--- config.mk ---
export PLATFORM = ihp-sg13g2
export DESIGN_NAME = clk_switch_ctrl_flat
export DESIGN_NICKNAME = d
export VERILOG_FILES = /design/src/rtl/clk_switch_pkg.sv /design/src/rtl/clk_switch_ctrl_if.sv /design/src/rtl/sync.sv /design/src/rtl/clk_switch_ctrl.sv /design/src/flat_wrapper.sv
export SDC_FILE = /design/constraint.sdc
export NUM_CORES = 1
export LEC_CHECK = 0
export BUFFER_PORTS_ARGS = -buffer_cell sg13g2_buf_4
export CORE_AREA = 18 18 81 84
export CTS_CLUSTER_SIZE = 7
export DETAILED_ROUTE_END_ITERATION = 8
export DIE_AREA = 0 0 99 102
export PLACE_DENSITY = 0.43
export SLEW_MARGIN = 25
export SYNTH_ARGS = -nofsm -noshare
export SYNTH_HDL_FRONTEND = slang
export SYNTH_HIERARCHICAL = 1
export SYNTH_SLANG_ARGS = --single-unit
--- constraint.sdc ---
create_clock -name clk_in -period 1 [get_ports clk_in]
set_clock_uncertainty 0.15 [all_clocks]
set_input_delay 0.05 -clock clk_in [delete_from_list [all_inputs] [get_ports clk_in]]
set_output_delay 0.05 -clock clk_in [all_outputs]
set_load 0.02 [all_outputs]
--- src/rtl/clk_switch_pkg.sv ---
`default_nettype none
// ============================================================================
//  Module   : clk_switch_pkg
//  Purpose  : Shared types and constants for the clk_switch_ctrl
//             break-before-make clock-switch sequencer.
//  Contents : state_e                - sequencer state, 2-bit encoding
//             c_sync_stages_default  - default acknowledge synchroniser depth
//  Revision : 1.0  initial release
// ============================================================================
package clk_switch_pkg;

    typedef enum logic [1:0] {
        ST_ON       = 2'd0,  // current source enabled, idle
        ST_OFF_WAIT = 2'd1,  // both gates closed, waiting for current ack low
        ST_ON_WAIT  = 2'd2   // target gate opened, waiting for target ack high
    } state_e;

    localparam int c_sync_stages_default = 2;

endpackage : clk_switch_pkg
`default_nettype wire

--- src/rtl/clk_switch_ctrl_if.sv ---
`default_nettype none
// ============================================================================
//  Module   : clk_switch_ctrl_if
//  Purpose  : Request / gate-control bundle between clk_switch_ctrl and the
//             clock-mux branches plus the software-facing status.
//  Modports : master - the sequencer (drives enables and status)
//             slave  - the environment (drives sel_i and gate acknowledges)
//  Signals  : sel_i, ack0_i, ack1_i           -> into the sequencer
//             en0_o, en1_o, cur_sel_o,
//             busy_o, done_o, timeout_o       <- out of the sequencer
//  Revision : 1.0  initial release
// ============================================================================
interface clk_switch_ctrl_if;

    logic sel_i;
    logic ack0_i;
    logic ack1_i;
    logic en0_o;
    logic en1_o;
    logic cur_sel_o;
    logic busy_o;
    logic done_o;
    logic timeout_o;

    modport master (
        input  sel_i, ack0_i, ack1_i,
        output en0_o, en1_o, cur_sel_o, busy_o, done_o, timeout_o
    );

    modport slave (
        output sel_i, ack0_i, ack1_i,
        input  en0_o, en1_o, cur_sel_o, busy_o, done_o, timeout_o
    );

endinterface : clk_switch_ctrl_if
`default_nettype wire

--- src/rtl/sync.sv ---
`default_nettype none
// ============================================================================
//  Module   : sync
//  Purpose  : Multi-flop synchroniser for a single asynchronous level.
//  Params   : STAGES      - number of flops in the chain (>= 1)
//             RESET_VALUE - value loaded into every flop during reset
//  Ports    : clk_in  in   destination clock
//             rst_ni  in   asynchronous active-low reset
//             d_i     in   asynchronous input level
//             q_o     out  synchronised level
//  Revision : 1.0  initial release
// ============================================================================
module sync #(
    parameter int   STAGES      = 2,
    parameter logic RESET_VALUE = 1'b0
) (
    input  wire logic clk_in,
    input  wire logic rst_ni,
    input  wire logic d_i,
    output logic      q_o
);

    logic [STAGES-1:0] r_chain;

    always_ff @(posedge clk_in or negedge rst_ni) begin
        if (!rst_ni) begin
            r_chain <= {STAGES{RESET_VALUE}};
        end else begin
            // New sample enters bit 0 and ripples toward the MSB.
            r_chain <= (r_chain << 1) | STAGES'(d_i);
        end
    end

    assign q_o = r_chain[STAGES-1];

endmodule : sync
`default_nettype wire

--- src/rtl/clk_switch_ctrl.sv ---
`default_nettype none
// ============================================================================
//  Module   : clk_switch_ctrl
//  Purpose  : Break-before-make sequencer for a two-source glitch-free clock
//             mux. Runs on the always-on reference clock, closes the current
//             branch gate, waits for its (resynchronised) acknowledge to drop,
//             then opens the target gate and waits for it to report running.
//  Params   : SYNC_STAGES    - flops per acknowledge synchroniser
//             RESET_SEL      - source enabled out of reset (0/1)
//             TIMEOUT_W      - watchdog counter width
//             TIMEOUT_CYCLES - cycles allowed per wait state (< 2**TIMEOUT_W)
//  Ports    : clk_in  in   always-on reference clock
//             rst_ni  in   asynchronous active-low reset
//             bus     ifc  clk_switch_ctrl_if.master (sel_i, ack0_i, ack1_i,
//                          en0_o, en1_o, cur_sel_o, busy_o, done_o, timeout_o)
//  Options  : CLKSW_TIMEOUT_EN - when defined, a watchdog forces each wait
//             state forward after TIMEOUT_CYCLES and sets a sticky timeout_o.
//             When undefined the wait states wait indefinitely and timeout_o
//             is tied low.
//  Revision : 1.0  initial release
// ============================================================================
module clk_switch_ctrl
    import clk_switch_pkg::*;
#(
    parameter int SYNC_STAGES    = c_sync_stages_default,
    parameter bit RESET_SEL      = 1'b0,
    parameter int TIMEOUT_W      = 8,
    parameter int TIMEOUT_CYCLES = 200
) (
    input  wire logic         clk_in,
    input  wire logic         rst_ni,
    clk_switch_ctrl_if.master bus
);

    logic   w_ack0_s;
    logic   w_ack1_s;
    state_e r_state;
    logic   r_cur;
    logic   r_tgt;
    logic   r_en0;
    logic   r_en1;
    logic   r_busy;
    logic   r_done;

    logic   w_ack_cur;
    logic   w_ack_tgt;
    logic   w_wait;
    logic   w_ack_seen;
    logic   w_wdog_fire;
    logic   w_advance;

    sync #(.STAGES(SYNC_STAGES), .RESET_VALUE(1'b0)) u_sync_ack0 (
        .clk_in (clk_in),
        .rst_ni (rst_ni),
        .d_i    (bus.ack0_i),
        .q_o    (w_ack0_s)
    );

    sync #(.STAGES(SYNC_STAGES), .RESET_VALUE(1'b0)) u_sync_ack1 (
        .clk_in (clk_in),
        .rst_ni (rst_ni),
        .d_i    (bus.ack1_i),
        .q_o    (w_ack1_s)
    );

    assign w_ack_cur  = r_cur ? w_ack1_s : w_ack0_s;
    assign w_ack_tgt  = r_tgt ? w_ack1_s : w_ack0_s;
    assign w_wait     = (r_state != ST_ON);
    // The awaited acknowledge for whichever wait state we are in.
    assign w_ack_seen = ((r_state == ST_OFF_WAIT) && !w_ack_cur) ||
                        ((r_state == ST_ON_WAIT)  &&  w_ack_tgt);
    assign w_advance  = w_ack_seen || (w_wait && w_wdog_fire);

`ifdef CLKSW_TIMEOUT_EN
    localparam logic [TIMEOUT_W-1:0] c_wdog_last = TIMEOUT_W'(TIMEOUT_CYCLES - 1);

    logic [TIMEOUT_W-1:0] r_wdog;
    logic                 r_timeout;

    assign w_wdog_fire = (r_wdog == c_wdog_last);

    // Counter is zero in ON and on every wait-state entry, so each wait
    // state gets its own full budget.
    always_ff @(posedge clk_in or negedge rst_ni) begin
        if (!rst_ni) begin
            r_wdog    <= '0;
            r_timeout <= 1'b0;
        end else begin
            if (!w_wait || w_advance) begin
                r_wdog <= '0;
            end else begin
                r_wdog <= r_wdog + 1'b1;
            end
            // Only flag when the budget, not the ack, caused the advance.
            if (w_wait && w_wdog_fire && !w_ack_seen) begin
                r_timeout <= 1'b1;
            end
        end
    end

    assign bus.timeout_o = r_timeout;
`else
    assign w_wdog_fire   = 1'b0;
    assign bus.timeout_o = 1'b0;
`endif

    // Enables are registered and only ever raised from a state where both
    // are already low, so they can never overlap.
    always_ff @(posedge clk_in or negedge rst_ni) begin
        if (!rst_ni) begin
            r_state <= ST_ON;
            r_cur   <= RESET_SEL;
            r_tgt   <= RESET_SEL;
            r_en0   <= ~RESET_SEL;
            r_en1   <= RESET_SEL;
            r_busy  <= 1'b0;
            r_done  <= 1'b0;
        end else begin
            r_done <= 1'b0;
            case (r_state)
                ST_ON: begin
                    if (bus.sel_i != r_cur) begin
                        r_tgt   <= bus.sel_i;
                        r_en0   <= 1'b0;
                        r_en1   <= 1'b0;
                        r_busy  <= 1'b1;
                        r_state <= ST_OFF_WAIT;
                    end
                end
                ST_OFF_WAIT: begin
                    if (w_advance) begin
                        r_en0   <= ~r_tgt;
                        r_en1   <= r_tgt;
                        r_state <= ST_ON_WAIT;
                    end
                end
                ST_ON_WAIT: begin
                    if (w_advance) begin
                        r_cur   <= r_tgt;
                        r_busy  <= 1'b0;
                        r_done  <= 1'b1;
                        r_state <= ST_ON;
                    end
                end
                default: begin
                    // Unreachable encoding: fall back to a safe closed state
                    // and let OFF_WAIT re-run the handshake toward r_tgt.
                    r_en0   <= 1'b0;
                    r_en1   <= 1'b0;
                    r_busy  <= 1'b1;
                    r_state <= ST_OFF_WAIT;
                end
            endcase
        end
    end

    assign bus.en0_o     = r_en0;
    assign bus.en1_o     = r_en1;
    assign bus.cur_sel_o = r_cur;
    assign bus.busy_o    = r_busy;
    assign bus.done_o    = r_done;

endmodule : clk_switch_ctrl
`default_nettype wire

--- src/flat_wrapper.sv ---
// flat-port wrapper written by rule: the top's interface ports become plain ports
module clk_switch_ctrl_flat import clk_switch_pkg::*;
#(
    parameter int SYNC_STAGES    = c_sync_stages_default,
    parameter bit RESET_SEL      = 1'b0,
    parameter int TIMEOUT_W      = 8,
    parameter int TIMEOUT_CYCLES = 200
)
  (clk_in, rst_ni, bus_sel_i, bus_ack0_i, bus_ack1_i, bus_en0_o, bus_en1_o, bus_cur_sel_o, bus_busy_o, bus_done_o, bus_timeout_o);
  clk_switch_ctrl_if bus_i ();
  input  wire logic clk_in;
  input  wire logic rst_ni;
  input wire logic [$bits(bus_i.sel_i)-1:0] bus_sel_i;
  input wire logic [$bits(bus_i.ack0_i)-1:0] bus_ack0_i;
  input wire logic [$bits(bus_i.ack1_i)-1:0] bus_ack1_i;
  output wire logic [$bits(bus_i.en0_o)-1:0] bus_en0_o;
  output wire logic [$bits(bus_i.en1_o)-1:0] bus_en1_o;
  output wire logic [$bits(bus_i.cur_sel_o)-1:0] bus_cur_sel_o;
  output wire logic [$bits(bus_i.busy_o)-1:0] bus_busy_o;
  output wire logic [$bits(bus_i.done_o)-1:0] bus_done_o;
  output wire logic [$bits(bus_i.timeout_o)-1:0] bus_timeout_o;
  assign bus_i.sel_i = bus_sel_i;
  assign bus_i.ack0_i = bus_ack0_i;
  assign bus_i.ack1_i = bus_ack1_i;
  assign bus_en0_o = bus_i.en0_o;
  assign bus_en1_o = bus_i.en1_o;
  assign bus_cur_sel_o = bus_i.cur_sel_o;
  assign bus_busy_o = bus_i.busy_o;
  assign bus_done_o = bus_i.done_o;
  assign bus_timeout_o = bus_i.timeout_o;
  clk_switch_ctrl #(.SYNC_STAGES(SYNC_STAGES), .RESET_SEL(RESET_SEL), .TIMEOUT_W(TIMEOUT_W), .TIMEOUT_CYCLES(TIMEOUT_CYCLES)) u_core (.clk_in(clk_in), .rst_ni(rst_ni), .bus(bus_i));
endmodule
==> out/qor.yml, run 1 <==
status: "finished clean"
start_kind: "input pin"
hold_depth: 0
drive_above_1_share_pct: 25.7
clock-sinks: 12
nets: 77
period_needed_ps: 937
endpoint_kind: "flip-flop"
critPathArrivalTime_ps: 860
slew_viol_final: 0
metal3_usage_pct: 4.38
hp-class: "reg -> reg"
grt_start_max_net_pins: 9
hold_viol: 0
ys_seq_area_share_pct: 57.8
grtUsagemetal2_pct: 5.27
cts_buffers: 3
detail_route.iter0.violations: 39
die_area_um2: 10100
min_from: "u_core/u_sync_ack0/r_chain[0]$_DFF_PN0_"
vias: 414
layout_commonest_cell: "dfrbpq_1"
static-leakage-power_nw: 180
finalCritPeriodShare_pct: 93.7
setup_ws_ps: 62.7
path_clk_slew_ps: 80
post_drt_wl_per_cell_um: 23.5
overflow: 0
pre_cts_ws_ps: 71.0
drv_fanout: 0
min_to: "u_core/u_sync_ack0/r_chain[1]$_DFF_PN0_"
tap_cells: 0
via_per_inst: 5.91
metal4_usage_pct: 0
synth.distinct_cells: 25
ir_drop_uv: 7650
core_um2: 4010
worstPathRequired_ps: 920
row_count: 17
power.density_nw_per_um2: 1350
yosysWarningCount: 6
post-dp-hpwl_mm: 1.22
track_usage_pct: 2.40
rr_startpoint: "u_core/bus.cur_sel_o$_DFFE_PN0P_"
place.port_buffers: 9
r2r_slack_ps: 70
cp_max_fo: 4
die_w_um: 99
syn_nets: 60
pin_count: 11
rsz0062_at_grt: "no"
initial_core_util_pct: 25.4
worst_pin_slew_ps: 148
cts-htree-levels: 1
max_freq_ghz: 1.07
worst-path-buf-inv: 1
grt_first_pass_wirelength_mm: 2.57
fin_tns_setup_ps: 0
diodes: 0
r2r_cells: 3
syn_inst: 55
crit_family: "buffers and inverters"
maxSlewHeadroom_pct: 94.1
grt_pass1_vias: 430
drv_cap: 0
mostFrequentLayoutCells: "dfrbpq_1, buf_4, buf_2, inv_1, a21oi_1"
cts_root_buf: "buf_2"
cts_tree: "done"
place_congestion: 0.464
yosys_register_bits: 12
antenna_found_initial: 0
cts_setup_buffers: 0
first_pass_iters: 4
area_delta_synth_final_pct: 19.4
syn_area_um2: 1020
ant_nets: 0
drt_wl_total_mm: 1.64
post-route-drc-count: 0
die_y_um: 102
finalSetupViolCount: 0
path_class: "in -> reg"
slowest_delay_ps: 380
crit_path_top_delay_cell: "dlygate4sd3_1"
synth_area_per_cell_um2: 18.5
clkLatencyLatePin_ps: 170
clock_path_buffers: 2
crit_chain: "dlygate4sd3_1 > xor2_1 > a221oi_1 > or3_1"
timing.rr.end: "u_core/bus.en0_o$_DFFE_PN1P_"
grt.busiest_layer: "Metal2"
-- cells in the mapped netlist, drive strengths merged --
master | count | area, µm²
dfrbpq | 12 | 588
a21oi | 5 | 45.4
inv | 5 | 27.2
nand2b | 4 | 36.3
nor2 | 4 | 36.3
a21o | 3 | 38.1
buf | 3 | 39.9
nand2 | 3 | 21.8
mux2 | 2 | 38.1
nor2b | 2 | 18.1
o21ai | 2 | 18.1
a221oi | 1 | 14.5
a22oi | 1 | 10.8
and2 | 1 | 9.07
nand3 | 1 | 9.07
nand3b | 1 | 12.7
nor3 | 1 | 9.07
nor4 | 1 | 10.9
or3 | 1 | 12.7
tielo | 1 | 7.26
xor2 | 1 | 14.5
-- layer usage --
| layer | part of all wire, % | wire length (µm) |
|---|---|---|
| Metal3 | 44 | 728 |
| Metal2 | 54 | 884 |
| Metal4 | 1.8 | 29 |
| Metal5 | 0 | 0 |
-- flip-flops by register name (all words and copies together), names as in the netlist --
register,count
u_core/r_tgt,1
u_core/r_state,2
u_core/bus.busy_o,1
u_core/u_sync_ack1/r_chain,2
u_core/bus.cur_sel_o,1
u_core/bus.done_o,1
u_core/bus.en1_o,1
u_core/u_sync_ack0/r_chain,2
u_core/bus.en0_o,1
-- how the worst max path moves through the flow --
stage                                           startpoint                          endpoint  cells past startpoint
after CTS                                        bus_sel_i      u_core/bus.en1_o$_DFFE_PN0P_                      5
after detailed placement  u_core/bus.cur_sel_o$_DFFE_PN0P_      u_core/bus.en1_o$_DFFE_PN0P_                      3
after global routing         u_core/r_state[1]$_DFFE_PN0P_  u_core/bus.cur_sel_o$_DFFE_PN0P_                      4
after global placement       u_core/r_state[1]$_DFFE_PN0P_      u_core/bus.en0_o$_DFFE_PN1P_                      4
after floorplan           u_core/bus.cur_sel_o$_DFFE_PN0P_      u_core/bus.en1_o$_DFFE_PN0P_                      4
final                                            bus_sel_i      u_core/bus.en1_o$_DFFE_PN0P_                      4
-- power by group --
| part | switching (mW) | internal, mW | total [mW] |
|---|---|---|---|
| sequential | 0.0992 | 0.838 | 0.937 |
| combinational | 0.263 | 0.287 | 0.550 |
| clock | 0.0996 | 0.0603 | 0.160 |
-- worst reg2reg max path, delay by kind of cell, from the launching register on --
family         cells  stage delay (ps)
AO/OA/AOI/OAI      2              220
flip-flops         1              230
multiplexers       1              200
-- cell families (layout without fill, tap and decap cells) --
| family | Yosys count | count (layout) | synth area share (%) |
|---|---|---|---|
| AO/OA/AOI/OAI | 12 | 12 | 12.5 |
| other | 1 | 1 | 0.713 |
| XOR/XNOR | 1 | 1 | 1.43 |
| AND/OR/NAND/NOR | 19 | 19 | 17.3 |
| multiplexers | 2 | 2 | 3.74 |
| buffers and inverters | 8 | 23 | 6.60 |
| flip-flops | 12 | 12 | 57.8 |
-- metrics by stage --
step                      std cells  util [%]  total power [mW]  hold WS [ps]  instance area, µm²
after global routing             70      30.3              1.75          45.7                1220
after detailed placement         64      28.2              1.48         -8.20                1130
after global placement           64      28.2              1.49         -7.91                1130
after CTS                        71      30.5              1.64          41.1                1220
after floorplan                  55         -              1.32         -67.8                1020
final                            70      30.3              1.65          39.2                1220
-- layout make-up --
cell class / count / area (µm²)
multi-input combinational: 34 / 356
tie: 1 / 7.26
fill: 271 / 2790
clock buffer: 3 / 27.2
sequential: 12 / 591
timing repair buffer: 15 / 207
inverter: 5 / 27.2
-- repair_timing --
| item | 4_1_cts | 5_1_grt |
|---|---|---|
| gates resized for setup | 0 | 3 |
| hold buffers | 4 | 0 |
| setup endpoints to repair | 0 | 4 |
| endpoints found under the hold margin | 10 | 0 |
Note: power is estimated with default switching activity, not from simulation.
==> run 2: changes to the inputs <==
- GPL_ROUTABILITY_DRIVEN: not set -> 0
- PLACE_DENSITY: 0.43 -> not set
==> run 2 against run 1 <==
Effect of this change:
- register-to-register slack worse by 20 ps
- combinational power rose by 1%
- design area is 1.9% higher
- sequential cell count unchanged
- worst hold slack improved by 11 ps
- sequential share of layout area fell by 1.1 points
- die area unchanged
- final cell count rose by 4.3%
- critical path depth shrank 1
- clock-buffer cell count did not move
- highest routed layer is now Metal3
==> out/qor.yml, run 2 (synthesis gave the netlist of run 1 again) <==
status: "finished clean"
ir_drop_uv: 5060
power.density_nw_per_um2: 1320
cts_setup_buffers: 0
crit_path_top_delay_cell: "dfrbpq_1"
place.port_buffers: 9
clkLatencyLatePin_ps: 160
first_pass_iters: 4
drt_wl_total_mm: 1.51
die_w_um: 99
fin_tns_setup_ps: 0
max_freq_ghz: 1.05
post_drt_wl_per_cell_um: 20.7
area_delta_synth_final_pct: 21.7
nets: 80
vias: 403
core_um2: 4010
antenna_found_initial: 0
die_y_um: 102
cp_max_fo: 4
largestRegisters: "u_core/r_state: 2 flops, u_core/u_sync_ack0/r_chain: 2 flops, u_core/u_sync_ack1/r_chain: 2 flops"
via_per_inst: 5.52
row_count: 17
wl_metal2_um: 808
crit_family: "flip-flops"
fillers: 271
endpoint_kind: "flip-flop"
detail_route.iter0.violations: 36
clock_path_buffers: 2
diodes: 0
static-leakage-power_nw: 179
path_class: "reg -> reg"
slew_viol_final: 0
dr.max_layer_used: "Metal3"
ant_nets: 0
worstPathRequired_ps: 910
mostFrequentLayoutCells: "dfrbpq_1, buf_4, buf_1, inv_1, a21oi_1"
pin_count: 11
overflow: 0
rsz0062_at_grt: "no"
die_area_um2: 10100
hp-class: "reg -> reg"
post-route-drc-count: 0
metal4RoutedLength_um: 0
setup_ws_ps: 48.1
drive_above_1_share_pct: 21.9
grt_pass1_vias: 456
start_kind: "flip-flop"
initial_core_util_pct: 25.4
drv_cap: 0
holdWs_ps: 50.3
post-dp-hpwl_mm: 1.18
cts_buffers: 3
hold_viol: 0
critPathArrivalTime_ps: 860
worst_pin_slew_ps: 178
cts-htree-levels: 1
crit_chain: "xor2_1 > a221oi_1 > or3_1"
wl_metal3_um: 702
layout_commonest_cell: "dfrbpq_1"
maxSlewHeadroom_pct: 92.9
period_needed_ps: 952
grt_start_max_net_pins: 8
clock-sinks: 12
worst-path-buf-inv: 0
cts_tree: "done"
track_usage_pct: 2.38
tap_cells: 0
cts_root_buf: "buf_2"
path_clk_slew_ps: 70
finalCritPeriodShare_pct: 95.2
finalSetupViolCount: 0
slowest_delay_ps: 230
pre_cts_ws_ps: 67.0
grt_first_pass_wirelength_mm: 2.59
drv_fanout: 0
==> run 2: changes by cell type in the layout (fill, tap and decap cells not counted), sizes merged <==
| cell | change |
|---|---|
| buf | +3 |
==> run 2: path summary, 6_finish.rpt <==
check                                                        startpoint                                 endpoint  slack, ps  cells past startpoint
max in group asynchronous                                        rst_ni             u_core/bus.en0_o$_DFFE_PN1P_        150                      3
worst min register to register  u_core/u_sync_ack0/r_chain[0]$_DFF_PN0_  u_core/u_sync_ack0/r_chain[1]$_DFF_PN0_         50                      0
min in group asynchronous                                        rst_ni            u_core/r_state[1]$_DFFE_PN0P_        310                      2
worst min-delay path            u_core/u_sync_ack0/r_chain[0]$_DFF_PN0_  u_core/u_sync_ack0/r_chain[1]$_DFF_PN0_         50                      0
worst max register to register         u_core/bus.cur_sel_o$_DFFE_PN0P_             u_core/bus.en1_o$_DFFE_PN0P_         50                      3
worst max-delay path                   u_core/bus.cur_sel_o$_DFFE_PN0P_             u_core/bus.en1_o$_DFFE_PN0P_         50                      3
==> run 2: routing by layer <==
metal | global-route usage (%) | vias up
Metal1 | - | 227
Metal4 | 0 | 0
Metal2 | 5.22 | 176
Metal3 | 4.35 | 0
Metal5 | 0 | -
==> run 2: cell type report <==
class	count	area [µm²]	area share (%)
clock buffers	3	27.2	2.20
inverters	5	27.2	2.20
multi-input cells	34	356	28.7
flip-flops and latches	12	590	47.6
tie cells	1	7.26	0.586
repair buffers	18	232	18.7
==> run 2: report_power, final <==
part	switching, mW	internal, mW
Sequential	0.0891	0.835
Combinational	0.265	0.292
Clock	0.0929	0.0601
Total	0.447	1.19
==> run 2: through the flow <==
stage | util (%) | instance area, µm² | power (mW) | std cells
6_report | 30.9 | 1240 | 1.63 | 73
5_1_grt | 30.9 | 1240 | 1.74 | 73
4_1_cts | 30.9 | 1240 | 1.65 | 73
3_5_place_dp | 28.6 | 1140 | 1.48 | 66
3_3_place_gp | 28.6 | 1140 | 1.48 | 66
2_1_floorplan | - | 1020 | 1.32 | 55
==> run 2: what timing repair did <==
item                                   4_1_cts  5_1_grt
setup endpoints to repair                    0        2
endpoints found under the hold margin        9        0
resized for setup                            0        1
hold buffers                                 4        0
==> run 3: changes to the inputs <==
- clock period: 1 -> 1.05 ns (I/O delays scaled with it)
==> run 3 against run 2 <==
Effect of this change:
- register-to-register slack better by 30 ps
- utilization shrank 0.77 points
- maximum frequency fell by 2.2%
- sequential share of layout area rose by 1.1 points
- via count decreased by 0.50%
- first-iteration DRC count increased by 11%
- combinational power down 10%
- worst hold slack worse by 5.3 ps
- worst setup slack better by 29 ps
- die area did not move
- final cell count decreased by 4.1%
==> out/qor.yml, run 3 (synthesis gave the netlist of run 1 again) <==
status: "finished clean"
fillers: 274
finalNonFillerCells: 70
power.density_nw_per_um2: 1270
hp-class: "reg -> reg"
grt_pass1_vias: 452
ant_nets: 0
cts_tree: "done"
core_um2: 4010
grt_start_max_net_pins: 9
placedCellCount: 64
cts_setup_buffers: 0
post_drt_wl_per_cell_um: 22.4
multi_input_area_um2: 356
r2r_slack_ps: 80
row_count: 17
via_per_inst: 5.73
nets: 77
area_delta_synth_final_pct: 18.7
die_w_um: 99
drv_fanout: 0
path_clk_slew_ps: 60
hold_viol: 0
worst_pin_slew_ps: 165
clock-sinks: 12
worstPathRequired_ps: 960
seq_area_um2: 588
diodes: 0
ir_drop_uv: 5790
die_area_um2: 10100
antenna_found_initial: 0
clock_path_buffers: 2
die_y_um: 102
detail_route.iter0.violations: 40
vias: 401
track_usage_pct: 2.63
first_pass_iters: 4
period_needed_ps: 973
clkLatencyLatePin_ps: 170
cts-htree-levels: 1
static-leakage-power_nw: 180
drt_wl_total_mm: 1.57
overflow: 0
cts_buffers: 3
initial_core_util_pct: 25.4
slew_viol_final: 0
pin_count: 11
grt_first_pass_wirelength_mm: 2.74
place.port_buffers: 9
tap_cells: 0
finalSetupViolCount: 0
start_kind: "flip-flop"
post-dp-hpwl_mm: 1.21
largestRegisters: "u_core/r_state: 2 flops, u_core/u_sync_ack0/r_chain: 2 flops, u_core/u_sync_ack1/r_chain: 2 flops"
endpoint_kind: "flip-flop"
path_class: "reg -> reg"
post-route-drc-count: 0
max_freq_ghz: 1.03
fin_tns_setup_ps: 0
rsz0062_at_grt: "no"
finalCritPeriodShare_pct: 92.7
mostFrequentLayoutCells: "dfrbpq_1, buf_4, inv_1, a21oi_1"
layout_commonest_cell: "dfrbpq_1"
drv_cap: 0
drive_above_1_share_pct: 20.0
cp_max_fo: 7
maxSlewHeadroom_pct: 93.4
cts_root_buf: "buf_2"
critPathArrivalTime_ps: 880
-- run 3: cell count changes in the layout (fill, tap and decap cells not counted) --
cell,delta
buf_1,-2
buf_4,-1
dfrbpq_1,+1
dfrbpq_2,-1
-- run 3: layout make-up --
| class | instances | share of cell area, % |
|---|---|---|
| clock buffers | 3 | 2.25 |
| inverters | 5 | 2.25 |
| multi-input cells | 34 | 29.4 |
| flip-flops and latches | 12 | 48.6 |
| tie cells | 1 | 0.601 |
| repair buffers | 15 | 16.8 |
-- run 3: metrics by stage --
| step | setup slack, ps | instance area (µm²) | util (%) | power (mW) | hold WS (ps) |
|---|---|---|---|---|---|
| 6_report | 76.9 | 1210 | 30.1 | 1.54 | 45.0 |
| 3_3_place_gp | 116 | 1130 | 28.2 | 1.39 | -5.42 |
| 3_5_place_dp | 81.2 | 1130 | 28.2 | 1.40 | -5.19 |
| 4_1_cts | 58.2 | 1220 | 30.5 | 1.55 | 45.1 |
| 2_1_floorplan | 49.7 | 1020 | - | 1.26 | -65.3 |
| 5_1_grt | 1.16 | 1210 | 30.1 | 1.65 | 49.2 |
-- run 3: power breakdown --
group	switching [mW]	internal [mW]
combinational	0.236	0.266
sequential	0.103	0.792
clock	0.0862	0.0571
-- run 3: layer usage --
layer   up-vias  routed length [µm]  global-route usage [%]
Metal4        0                  42                       0
Metal1      220                   -                       -
Metal3       10                 729                    4.42
Metal2      171                 793                    6.25
Metal5        -                   0                       0
-- run 3: worst max-delay path: stages (launching register included) --
cell and delay (ps):
dfrbpq_1 260, xor2_1 200, a221oi_1 100, or3_1 160
-- run 3: path summary, 6_finish.rpt --
check	start	endpoint	cells after the start
setup reg to reg	u_core/bus.cur_sel_o$_DFFE_PN0P_	u_core/bus.en1_o$_DFFE_PN0P_	3
hold / removal	u_core/u_sync_ack0/r_chain[0]$_DFF_PN0_	u_core/u_sync_ack0/r_chain[1]$_DFF_PN0_	0
min in group asynchronous	rst_ni	u_core/r_state[1]$_DFFE_PN0P_	2
setup / recovery	u_core/bus.cur_sel_o$_DFFE_PN0P_	u_core/bus.en1_o$_DFFE_PN0P_	3
max in group asynchronous	rst_ni	u_core/bus.cur_sel_o$_DFFE_PN0P_	3
hold reg to reg	u_core/u_sync_ack0/r_chain[0]$_DFF_PN0_	u_core/u_sync_ack0/r_chain[1]$_DFF_PN0_	0
-- run 3: repair_timing --
item | in CTS | in global routing
endpoints found under the setup margin | 0 | 1
resized for setup | 0 | 0
hold endpoints to repair | 9 | 0
hold buffers | 4 | 0
